<file path="src/rtl/n8_poll_scheduler.sv">
// Shared-bus poll scheduler for two NES-style 8-button pads: drives the common
// latch/shift-clock pair from a tick divider and commits active-high button bytes.
module n8_poll_scheduler #(
  parameter int CLK_DIV    = 300,
  parameter int POLL_TICKS = 2778
) (
  input  logic       clk,
  input  logic       rst_n,
  input  logic       enable,
  input  logic       poll_now,
  input  logic [1:0] data_in,
  output logic       ltch,
  output logic       pulse,
  output logic [7:0] pad0_btn,
  output logic [7:0] pad1_btn,
  output logic       btn_valid,
  output logic       btn_changed,
  output logic       busy
);

  localparam int DIV_W = (CLK_DIV > 2) ? $clog2(CLK_DIV) : 1;
  localparam int PER_W = $clog2(POLL_TICKS);
  localparam logic [DIV_W-1:0] DIV_LAST = DIV_W'(CLK_DIV - 1);
  localparam logic [DIV_W-1:0] DIV_ONE  = DIV_W'(1'b1);
  localparam logic [PER_W-1:0] PER_LAST = PER_W'(POLL_TICKS - 1);
  localparam logic [PER_W-1:0] PER_ONE  = PER_W'(1'b1);

  typedef enum logic [2:0] {
    ST_IDLE     = 3'd0,
    ST_LATCH    = 3'd1,
    ST_SHIFT_LO = 3'd2,
    ST_SHIFT_HI = 3'd3,
    ST_COMMIT   = 3'd4
  } state_t;

  logic [DIV_W-1:0] div_r;
  logic [PER_W-1:0] period_r;
  logic             pending_r;
  logic             tick_s;
  logic             start_s;

  state_t     state_r, state_s;
  logic [2:0] bit_idx_r, bit_idx_s;
  logic       latch_half_r, latch_half_s;
  logic [7:0] sh0_r, sh0_s;
  logic [7:0] sh1_r, sh1_s;
  logic [7:0] pad0_r, pad0_s;
  logic [7:0] pad1_r, pad1_s;
  logic       valid_r, valid_s;
  logic       changed_r, changed_s;
  logic       ltch_r, ltch_s;
  logic       pulse_r, pulse_s;
  logic       busy_r, busy_s;

  assign tick_s = (div_r == DIV_LAST);

  // Free-running tick divider.
  always_ff @(posedge clk or negedge rst_n) begin
    if (!rst_n) begin
      div_r <= {DIV_W{1'b0}};
    end else if (tick_s) begin
      div_r <= {DIV_W{1'b0}};
    end else begin
      div_r <= div_r + DIV_ONE;
    end
  end

  // Poll period counter, parked at zero while polling is disabled.
  always_ff @(posedge clk or negedge rst_n) begin
    if (!rst_n) begin
      period_r <= {PER_W{1'b0}};
    end else if (!enable) begin
      period_r <= {PER_W{1'b0}};
    end else if (tick_s) begin
      period_r <= (period_r == PER_LAST) ? {PER_W{1'b0}} : period_r + PER_ONE;
    end else begin
      period_r <= period_r;
    end
  end

  // Single-entry queue for poll_now; a starting poll consumes it, even one arriving that cycle.
  always_ff @(posedge clk or negedge rst_n) begin
    if (!rst_n) begin
      pending_r <= 1'b0;
    end else if (start_s) begin
      pending_r <= 1'b0;
    end else begin
      pending_r <= pending_r | poll_now;
    end
  end

  // Next-state, sampling and commit logic; pin outputs follow the next state.
  always_comb begin
    state_s      = state_r;
    bit_idx_s    = bit_idx_r;
    latch_half_s = latch_half_r;
    sh0_s        = sh0_r;
    sh1_s        = sh1_r;
    pad0_s       = pad0_r;
    pad1_s       = pad1_r;
    valid_s      = 1'b0;
    changed_s    = 1'b0;
    start_s      = 1'b0;
    case (state_r)
      ST_IDLE: begin
        if (tick_s && ((enable && (period_r == {PER_W{1'b0}})) || pending_r)) begin
          start_s      = 1'b1;
          state_s      = ST_LATCH;
          latch_half_s = 1'b0;
          bit_idx_s    = 3'd0;
        end else begin
          start_s = 1'b0;
        end
      end
      ST_LATCH: begin
        if (tick_s && latch_half_r) begin
          sh0_s        = {data_in[0], sh0_r[7:1]};
          sh1_s        = {data_in[1], sh1_r[7:1]};
          latch_half_s = 1'b0;
          bit_idx_s    = 3'd1;
          state_s      = ST_SHIFT_LO;
        end else if (tick_s) begin
          latch_half_s = 1'b1;
        end else begin
          latch_half_s = latch_half_r;
        end
      end
      ST_SHIFT_LO: begin
        if (tick_s) begin
          state_s = ST_SHIFT_HI;
        end else begin
          state_s = ST_SHIFT_LO;
        end
      end
      ST_SHIFT_HI: begin
        if (tick_s) begin
          sh0_s = {data_in[0], sh0_r[7:1]};
          sh1_s = {data_in[1], sh1_r[7:1]};
          if (bit_idx_r == 3'd7) begin
            state_s = ST_COMMIT;
          end else begin
            bit_idx_s = bit_idx_r + 3'd1;
            state_s   = ST_SHIFT_LO;
          end
        end else begin
          state_s = ST_SHIFT_HI;
        end
      end
      ST_COMMIT: begin
        pad0_s    = ~sh0_r;
        pad1_s    = ~sh1_r;
        valid_s   = 1'b1;
        changed_s = (~sh0_r != pad0_r) || (~sh1_r != pad1_r);
        bit_idx_s = 3'd0;
        state_s   = ST_IDLE;
      end
      default: begin
        state_s = ST_IDLE;
      end
    endcase
    ltch_s  = (state_s == ST_LATCH);
    pulse_s = (state_s == ST_SHIFT_HI);
    busy_s  = (state_s != ST_IDLE);
  end

  // State and registered-output update.
  always_ff @(posedge clk or negedge rst_n) begin
    if (!rst_n) begin
      state_r      <= ST_IDLE;
      bit_idx_r    <= 3'd0;
      latch_half_r <= 1'b0;
      sh0_r        <= 8'h00;
      sh1_r        <= 8'h00;
      pad0_r       <= 8'h00;
      pad1_r       <= 8'h00;
      valid_r      <= 1'b0;
      changed_r    <= 1'b0;
      ltch_r       <= 1'b0;
      pulse_r      <= 1'b0;
      busy_r       <= 1'b0;
    end else begin
      state_r      <= state_s;
      bit_idx_r    <= bit_idx_s;
      latch_half_r <= latch_half_s;
      sh0_r        <= sh0_s;
      sh1_r        <= sh1_s;
      pad0_r       <= pad0_s;
      pad1_r       <= pad1_s;
      valid_r      <= valid_s;
      changed_r    <= changed_s;
      ltch_r       <= ltch_s;
      pulse_r      <= pulse_s;
      busy_r       <= busy_s;
    end
  end

  assign ltch        = ltch_r;
  assign pulse       = pulse_r;
  assign pad0_btn    = pad0_r;
  assign pad1_btn    = pad1_r;
  assign btn_valid   = valid_r;
  assign btn_changed = changed_r;
  assign busy        = busy_r;

endmodule

</file>
<file path="config.mk">
export PLATFORM = asap7
export DESIGN_NAME = n8_poll_scheduler
export DESIGN_NICKNAME = d
export VERILOG_FILES = /design/src/rtl/n8_poll_scheduler.sv
export SDC_FILE = /design/constraint.sdc
export NUM_CORES = 1
export LEC_CHECK = 0
export BUFFER_PORTS_ARGS = -buffer_cell BUFx2_ASAP7_75t_R
export CAP_MARGIN = 40
export CORE_UTILIZATION = 45
export CORNER = TC
export CTS_CLUSTER_DIAMETER = 30
export CTS_CLUSTER_SIZE = 28
export DETAILED_ROUTE_END_ITERATION = 10
export GPL_TIMING_DRIVEN = 0
export PLACE_DENSITY = 0.73
export SKIP_LAST_GASP = 1
export SLEW_MARGIN = 20
export SYNTH_ARGS = -nofsm -noshare
export SYNTH_HDL_FRONTEND = slang
export SYNTH_SLANG_ARGS = --single-unit
</file>
<file path="constraint.sdc">
# times in ps, capacitances in fF
create_clock -name clk -period 850 [get_ports clk]
set_input_delay 127.5 -clock clk [delete_from_list [all_inputs] [get_ports clk]]
set_output_delay 127.5 -clock clk [all_outputs]
set_load 1 [all_outputs]
</file>
; ---- Word level (Yosys, flattened, before mapping)
; Cells that the tools add are included.
[word_totals]
reg_bits = 66
[op_classes]
mux = 30
n_reduce_logical = 14
addsub = 3
n_eq_ne = 17
bitwise_logic = 3
[op_table]
columns = op, n
row1 = two-way mux 12 bit, 3
row2 = two-way mux 8 bit, 4
row3 = one-hot mux 8 bit (2 select lines), 2
row4 = two-way mux 3 bit, 8
row5 = one-hot mux 3 bit (4 select lines), 2
row6 = inequality test 8 bit, 2
row7 = NOT 8 bit, 2
row8 = adder 12 x 1 -> 12 bit (second input constant), 1
row9 = == test 12 bit (second input constant), 1
row10 = logical NOT 12 bit, 1
row11 = adder 9 x 1 -> 9 bit (second input constant), 1
row12 = == test 3 x 2 -> 1 bit (second input constant), 3
row13 = == test 9 bit (second input constant), 1
row14 = two-way mux 1 bit, 9
row15 = two-way mux 9 bit, 1
row16 = inequality test 2 bit (second input constant), 4
row17 = == test 3 x 1 -> 1 bit (second input constant), 2
row18 = == test 3 bit (second input constant), 2
row19 = AND reduction 3 bit, 2
row20 = AND reduction 5 bit, 1
row21 = nonzero test 2 bit, 2
row22 = nonzero test 4 bit, 1
row23 = adder 3 x 1 -> 3 bit (second input constant), 1
row24 = logical AND 1 bit, 3
row25 = 7 further kinds, 8

; ---- Logic depth before layout (Yosys ltp)
; Gate-level depths: netlist of the first run.
[depth]
word_depth = 7
depth_mapped = 7

; ---- Worst setup path before layout of the first run
; No wires, ideal clock.
[synth_timing]
path_kind = input to register
start = input enable
end = register bit_idx_r[0]
required_time_ps = 830.9
setup_ps = 19.1
setup_slack_ps = 540.0
path_stages = 6
arrival_time_ps = 290.8
cell_sequence = BUFx2 -> AND4x1 -> AO31x2 -> AO31x2 -> AND4x1 -> AO21x1
[synth_between]
elab_chain_cells = 5
[synth_rtl]
columns = item, line_no
row1 = "start, declared", 9  ; input logic enable,
row2 = logical AND 1 bit, 106  ; if (tick_s && ((enable && (period_r == {PER_W{1'b0}})) || pending_r)) begin
row3 = logical OR 1 bit, 106
row4 = logical AND 1 bit, 106
row5 = inequality test 2 bit (no line), -
row6 = AND reduction 5 bit (no line), -
row7 = "end signal, assigned", 183  ; bit_idx_r <= bit_idx_s;
row8 = "end, declared", 43  ; logic [2:0] bit_idx_r, bit_idx_s;
; Every way passes these cells.
; A chain may end at the register's enable or synchronous reset.

; ---- Worst setup path after layout of the first run
[layout_timing]
start = register period_r[4]
end = register period_r[10]
[layout_between]
elab_chain_cells = 4
[layout_rtl]
columns = item, line_no
row1 = "start, declared", 37  ; logic [PER_W-1:0] period_r;
row2 = "start signal, assigned", 71  ; period_r <= {PER_W{1'b0}};
row3 = "start signal, assigned", 73  ; period_r <= {PER_W{1'b0}};
row4 = "start signal, assigned", 75  ; period_r <= (period_r == PER_LAST) ? {PER_W{1'b0}} : period_r + PER_ONE;
row5 = adder 12 x 1 -> 12 bit / == test 12 bit (equally long branches), 75
row6 = two-way mux 12 bit *, 75
row7 = two-way mux 12 bit *, 74  ; end else if (tick_s) begin
row8 = two-way mux 12 bit *, 72  ; end else if (!enable) begin
; Mark *: on every way between the ends. The rest lies on a longest branch, timed or not. The select of a mux whose other input is x is not followed.

==> flow_metrics.env, run 1 <==
export IMPL_core_region_area_um2=107
export IMPL_drtIter0Drc=98
export IMPL_yosys_warnings=1
export IMPL_rsz0062_at_grt="no"
export IMPL_crit_buf_inv=0
export IMPL_clkTransAtPathRegs_ps=34
export IMPL_crit_top_cell="OR5x1"
export IMPL_drt_first_pass_iters=4
export IMPL_wl_um=852
export IMPL_ys_flop_type="DFFASRHQNx1"
export IMPL_clock_latency_ps=65
export IMPL_ant_nets=0
export IMPL_period_share=0.374
export IMPL_cts_post_setup_buffers_inserted=0
export IMPL_p_leak_uw=0.0460
export IMPL_grt_max_degree=37
export IMPL_place_congestion=0.543
export IMPL_cts_root_buffer="BUFx2"
export IMPL_fmax_mhz=3140
export IMPL_drc=0
export IMPL_ios=27
export IMPL_min_period_ps=318
export IMPL_setup_viol=0
export IMPL_drive_above_1_share=0.269
export IMPL_worstSetupEndpointType="register"
export IMPL_die_w_um=12.5
export IMPL_synth_area_um2=50.0
export IMPL_cts_path_max_buffers=2
export IMPL_holdBufCountCts=0
export IMPL_start_kind="register"
export IMPL_final_fill_count=558
export IMPL_critPathMaxStageDelay_ps=85
export IMPL_dieArea_um2=157
export IMPL_avgRoutedWirePerCell_um=1.68
export IMPL_routed_via_density=6.58
export IMPL_n_antenna_cell=0
export IMPL_core_rowCount=38
export IMPL_grt_pass1_vias=3203
export IMPL_ys_seq_area_frac=0.500
export IMPL_finalMaxSlewViolations=0
export IMPL_crit_chain="OR5x1 > OR4x2 > OR5x1 > XNOR2x1 > AND2x4"
export IMPL_cts_tree="built"
export IMPL_worst_pin_slew_ps=102
export IMPL_power_density_mw_per_mm2=2040
export IMPL_synthDistinctLibCells=35
export IMPL_clock_sinks=66
export IMPL_crit_arrival_ps=366
export IMPL_vias=3337
export IMPL_wl_m2_um=322
export IMPL_slew_headroom=0.680
export IMPL_final_nets=432
export IMPL_route_m3_wl_um=451
export IMPL_vdd_drop_max_mv=0.736
export IMPL_cap_violations=0
export IMPL_synthArstFlopShare=1.00
export IMPL_slowest_stage="DFFASRHQNx1"
export IMPL_htreeDepth=3
export IMPL_fin_setup_tns_ps=0
export IMPL_skew_ps=6.49
export IMPL_cp_top_family="simple AND/OR/NAND/NOR gates"
export IMPL_crit_type="register to register"
export IMPL_synthesis_instances=324
export IMPL_crit_path_max_fanout=7
export IMPL_hold_viol=0
export IMPL_die_h_um=12.5
export IMPL_grt_usage=0.0694
export IMPL_synthToLayoutAreaGrowth_pct=17.7
export IMPL_status="finished, final reports clean"
export IMPL_cts_buffers=9
export IMPL_post_dp_hpwl_um=623
export IMPL_ctsResizeCount=0
export IMPL_ys_ff_latch=66
export IMPL_port_buffers=25
export IMPL_initial_core_util=0.465
export IMPL_dr_wl_m4_um=57
export IMPL_hold_path_class="register to register"
export IMPL_setup_slack_ps=532
export IMPL_grt_pass1_wl_um=1460
export IMPL_overflow=0
export IMPL_avgSynthCellArea_um2=0.154
export IMPL_place_ws_ps=527
export IMPL_cp_required_ps=898
## area by class of cell
class	instances	area (µm²)	share of cell area
sequential	66	25.0	0.425
multi-input combinational	204	22.1	0.375
tie	66	2.89	0.0490
tap	76	2.22	0.0377
timing repair buffer	26	2.16	0.0367
inverter	38	1.66	0.0282
clock buffer	12	1.27	0.0216
buffer	15	1.22	0.0208
clock inverter	4	0.365	0.00619
## cell families (layout without fill, tap and decap cells)
| kind of cell | Yosys count | count (layout) | synth area share |
|---|---|---|---|
| simple gates | 108 | 108 | 0.206 |
| compound gates | 77 | 77 | 0.174 |
| flops | 66 | 66 | 0.500 |
| buf+inv | 53 | 95 | 0.0577 |
| xor+xnor | 19 | 19 | 0.0612 |
| other cells | 1 | 66 | 0.000875 |
## state kept, by name, summed over array words and instances, names as in the netlist, 3 cells and up
| name | count |
|---|---|
| bit_idx_r | 3 |
| div_r | 9 |
| pad0_btn | 8 |
| pad1_btn | 8 |
| period_r | 12 |
| sh0_r | 8 |
| sh1_r | 8 |
| state_r | 3 |
## path summary, 6_finish.rpt
kind / start / cells past startpoint / end / slack, ps
max in group asynchronous: rst_n / 2 / period_r[4] / 699
min reg2reg: bit_idx_r[2] / 1 / bit_idx_r[2] / 60
min in group asynchronous: rst_n / 1 / pad0_btn[0] / 67
max reg2reg: period_r[4] / 5 / period_r[10] / 532
min: bit_idx_r[2] / 1 / bit_idx_r[2] / 60
max: period_r[4] / 5 / period_r[10] / 532
## through the flow
| step | hold slack (ps) | utilization | power [µW] | std cells | instance area, µm² |
|---|---|---|---|---|---|
| floorplan | 58.1 | - | 56.6 | 389 | 52.9 |
| global placement | 61.2 | 0.529 | 58.8 | 490 | 56.9 |
| detailed placement | 62.4 | 0.532 | 59.3 | 491 | 57.2 |
| CTS | 60.3 | 0.548 | 121 | 507 | 58.9 |
| global route | 62.5 | 0.548 | 125 | 507 | 58.9 |
| finish | 59.9 | 0.548 | 120 | 507 | 58.9 |
## worst register-to-register path, stage by stage, from the launching register on
cell and delay, ps:
DFFASRHQNx1 85, OR5x1 61, OR4x2 61, OR5x1 57
XNOR2x1 16, AND2x4 21
## report_power, final
| part | internal [µW] | leakage [µW] | switching [µW] |
|---|---|---|---|
| clock | 27.8 | 0.00197 | 35.1 |
| combinational | 1.07 | 0.0343 | 4.83 |
| sequential | 51.5 | 0.00966 | 0.00000000000000106 |
| total | 80.3 | 0.0460 | 39.9 |
## layout by cell type, fill, tap and decap left out, drive strengths merged
master,Yosys,final
BUF,15,53
AND4,5,5
OR3,12,12
OR5,7,7
AND5,2,2
OR4,10,10
AO22,4,4
OR2,5,5
OAI22,2,2
AO21,22,22
NAND3,2,2
XOR2,3,3
AO221,1,1
OA21,13,13
DFFASRHQN,66,66
AO31,3,3
NAND2,13,13
AO33,1,1
TIEHI,1,66
NOR3,2,2
INV,38,42
OA211,7,7
AND3,22,22
AND2,9,9
XNOR2,16,16
NOR2,19,19
OAI21,10,10
AOI21,14,14
## cells in the mapped netlist, types with 2 or more instances
library cell,instances,area [µm²]
AO21x1,22,1.92
NAND3x1,2,0.321
OAI22x1,2,0.292
OR2x2,5,0.437
OR5x1,7,0.816
OA211x2,7,0.816
BUFx3,4,0.350
AND5x1,2,0.233
AND3x1,21,1.84
NOR3x1,2,0.321
AOI21x1,14,1.63
AO22x1,3,0.394
OR4x1,9,0.919
BUFx2,10,0.729
INVx1,38,1.66
NAND2x1,13,1.14
DFFASRHQNx1,66,25.0
OAI21x1,10,1.17
XOR2x2,3,0.481
AO31x2,3,0.700
OA21x2,13,1.33
AND4x1,5,0.510
NOR2x1,19,1.66
AND2x2,8,0.700
XNOR2x2,15,2.41
OR3x1,12,1.05
## metal layers
metal  track usage  part of all wire
M5          0.0230             0.023
M4          0.0188             0.067
M7               0                 0
M3           0.144              0.53
M2           0.153              0.38
M6               0                 0
No activity file was read; power rests on OpenSTA's default activity.
==> run 2, diff against run 1 <==
Clock period 850 ps to 323 ps, I/O delays scaled along.
==> run 2 against run 1 <==
  * First-iteration DRC count up 7.1%
  * Via count up 0.78%
  * Register-to-register slack worse by 520 ps
  * Clock-buffer cell count unchanged
  * Critical path type unchanged
  * Critical endpoint unchanged
  * Largest power group unchanged
  * Highest routed layer unchanged
==> flow_metrics.env, run 2 (synthesis results as in run 1) <==
export IMPL_cp_required_ps=371
export IMPL_rsz0062_at_grt="no"
export IMPL_vias=3363
export IMPL_die_w_um=12.5
export IMPL_worst_pin_slew_ps=102
export IMPL_r2r_slack_ps=9
export IMPL_hold_path_class="input pin to register"
export IMPL_clock_power_share=0.522
export IMPL_cts_tree="built"
export IMPL_min_period_ps=314
export IMPL_largest_reg_flops=12
export IMPL_post_dp_hpwl_um=623
export IMPL_dpl_cell_count=491
export IMPL_cts_root_buffer="BUFx2"
export IMPL_reg2regPathDepth=5
export IMPL_clock_latency_ps=65
export IMPL_synthToLayoutAreaGrowth_pct=19.6
export IMPL_vdd_drop_max_mv=1.94
export IMPL_initial_core_util=0.465
export IMPL_p_seq_frac=0.426
export IMPL_routed_via_density=6.49
export IMPL_critPathCapture="period_r[10]"
export IMPL_grt_max_degree=37
export IMPL_startpoint="period_r[1]"
export IMPL_drive_above_1_share=0.290
export IMPL_n_antenna_cell=0
export IMPL_clock_sinks=66
export IMPL_cts_path_max_buffers=2
export IMPL_finalMaxSlewViolations=0
export IMPL_ios=27
export IMPL_crit_arrival_ps=362
export IMPL_port_buffers=25
export IMPL_post_layout_total_power_uw=318
export IMPL_drt_first_pass_iters=3
export IMPL_drtIter0Drc=105
export IMPL_clkTransAtPathRegs_ps=35
export IMPL_power_frac_comb=0.052
export IMPL_largestRegisters="period_r x12, div_r x9"
export IMPL_power_density_mw_per_mm2=5320
export IMPL_top_register="period_r"
export IMPL_fin_cells=518
export IMPL_wl_um=860
export IMPL_grt_usage=0.0696
export IMPL_fmax_mhz=3190
export IMPL_most_common_layout_cells="DFFASRHQNx1 (66), TIEHIx1 (66), BUFx2 (48)"
export IMPL_crit_path_max_fanout=7
export IMPL_drc=0
export IMPL_core_rowCount=38
export IMPL_skew_ps=6.38
export IMPL_place_congestion=0.543
export IMPL_slew_headroom=0.680
export IMPL_grt_pass1_wl_um=1460
export IMPL_core_region_area_um2=107
export IMPL_overflow=0
export IMPL_cap_violations=0
export IMPL_ant_nets=0
export IMPL_avgRoutedWirePerCell_um=1.66
export IMPL_period_share=0.972
export IMPL_hold_depth=2
export IMPL_cts_buffers=9
export IMPL_setup_viol=0
export IMPL_final_nets=443
export IMPL_status="finished, final reports clean"
export IMPL_worstSetupEndpointType="register"
export IMPL_start_kind="register"
export IMPL_crit_type="register to register"
export IMPL_die_h_um=12.5
export IMPL_htreeDepth=3
export IMPL_p_sw_uw=106
export IMPL_timing_rr_end="period_r[10]"
export IMPL_timing_rr_start="period_r[1]"
export IMPL_grt_pass1_vias=3215
export IMPL_hold_viol=0
export IMPL_p_leak_uw=0.0476
export IMPL_dieArea_um2=157
export IMPL_fin_setup_tns_ps=0
export IMPL_sw_frac_of_total=0.333
export IMPL_p_int_uw=212
[run 2: cell types whose count changed in the layout (fill, tap and decap cells not counted)]
| cell | before | now |
|---|---|---|
| BUFx3 | 5 | 11 |
| BUFx2 | 43 | 48 |
| NAND2x1 | 13 | 12 |
| NAND2x2 | 0 | 1 |
[run 2: worst min-delay path by stage]
stage                   endpoint          from  slack (ps)
floorplan           bit_idx_r[0]         rst_n          27
global placement    bit_idx_r[2]  bit_idx_r[2]          61
detailed placement  bit_idx_r[2]  bit_idx_r[2]          62
CTS                  pad1_btn[6]         rst_n           3
global route         period_r[8]        enable         0.9
finish               period_r[8]        enable           8
[run 2: what timing repair did]
item                                    4_1_cts  5_1_grt
hold buffers                                  4        1
endpoints found under the hold margin        33        1
gates resized for setup                       0        1
endpoints found under the setup margin        0       11
setup buffers                                 0        6
[run 2: layer usage]
metal | vias to the layer above | GRT usage | routed length, µm
M7 | - | 0 | 0
M6 | 0 | 0 | 0
M5 | 0 | 0.0233 | 21
M4 | 25 | 0.0188 | 57
M3 | 141 | 0.144 | 453
M2 | 1925 | 0.153 | 327
M1 | 1272 | - | -
[run 2: layout make-up]
class                   instances  area, µm²
tie cells                      66       2.89
flip-flops and latches         66       25.0
repair buffers                 37       3.05
well taps                      76       2.22
plain buffers                  15       1.22
inverters                      38       1.66
fillers                       563       47.7
multi-input cells             204       22.1
clock buffers                  12       1.27
clock inverters                 4      0.365
[run 2: power groups by stage]
| stage | clock network [µW] | logic [µW] | registers, µW |
|---|---|---|---|
| after floorplan | 0 | 8.11 | 141 |
| after global placement | 0 | 13.9 | 141 |
| after detailed placement | 0 | 15.4 | 141 |
| after CTS | 168 | 16.2 | 135 |
| after global routing | 177 | 17.9 | 135 |
| final | 166 | 16.5 | 135 |
[run 2: metrics by stage]
step / hold slack, ps / instance area (µm²) / setup WS (ps) / util
final: 8.33 / 59.8 / 9.08 / 0.556
after global routing: 0.889 / 59.8 / 1.79 / 0.556
after CTS: 3.13 / 59.2 / 5.56 / 0.550
after detailed placement: 62.4 / 57.2 / 12.4 / 0.532
after global placement: 61.2 / 56.9 / 15.8 / 0.529
after floorplan: 27.3 / 52.9 / 26.1 / -
[run 2: critical path, stage by stage (launching register included)]
cell and delay [ps]:
DFFASRHQNx1 84, OR5x1 58, OR4x2 61, OR5x1 56
XNOR2x1 16, AND2x4 21
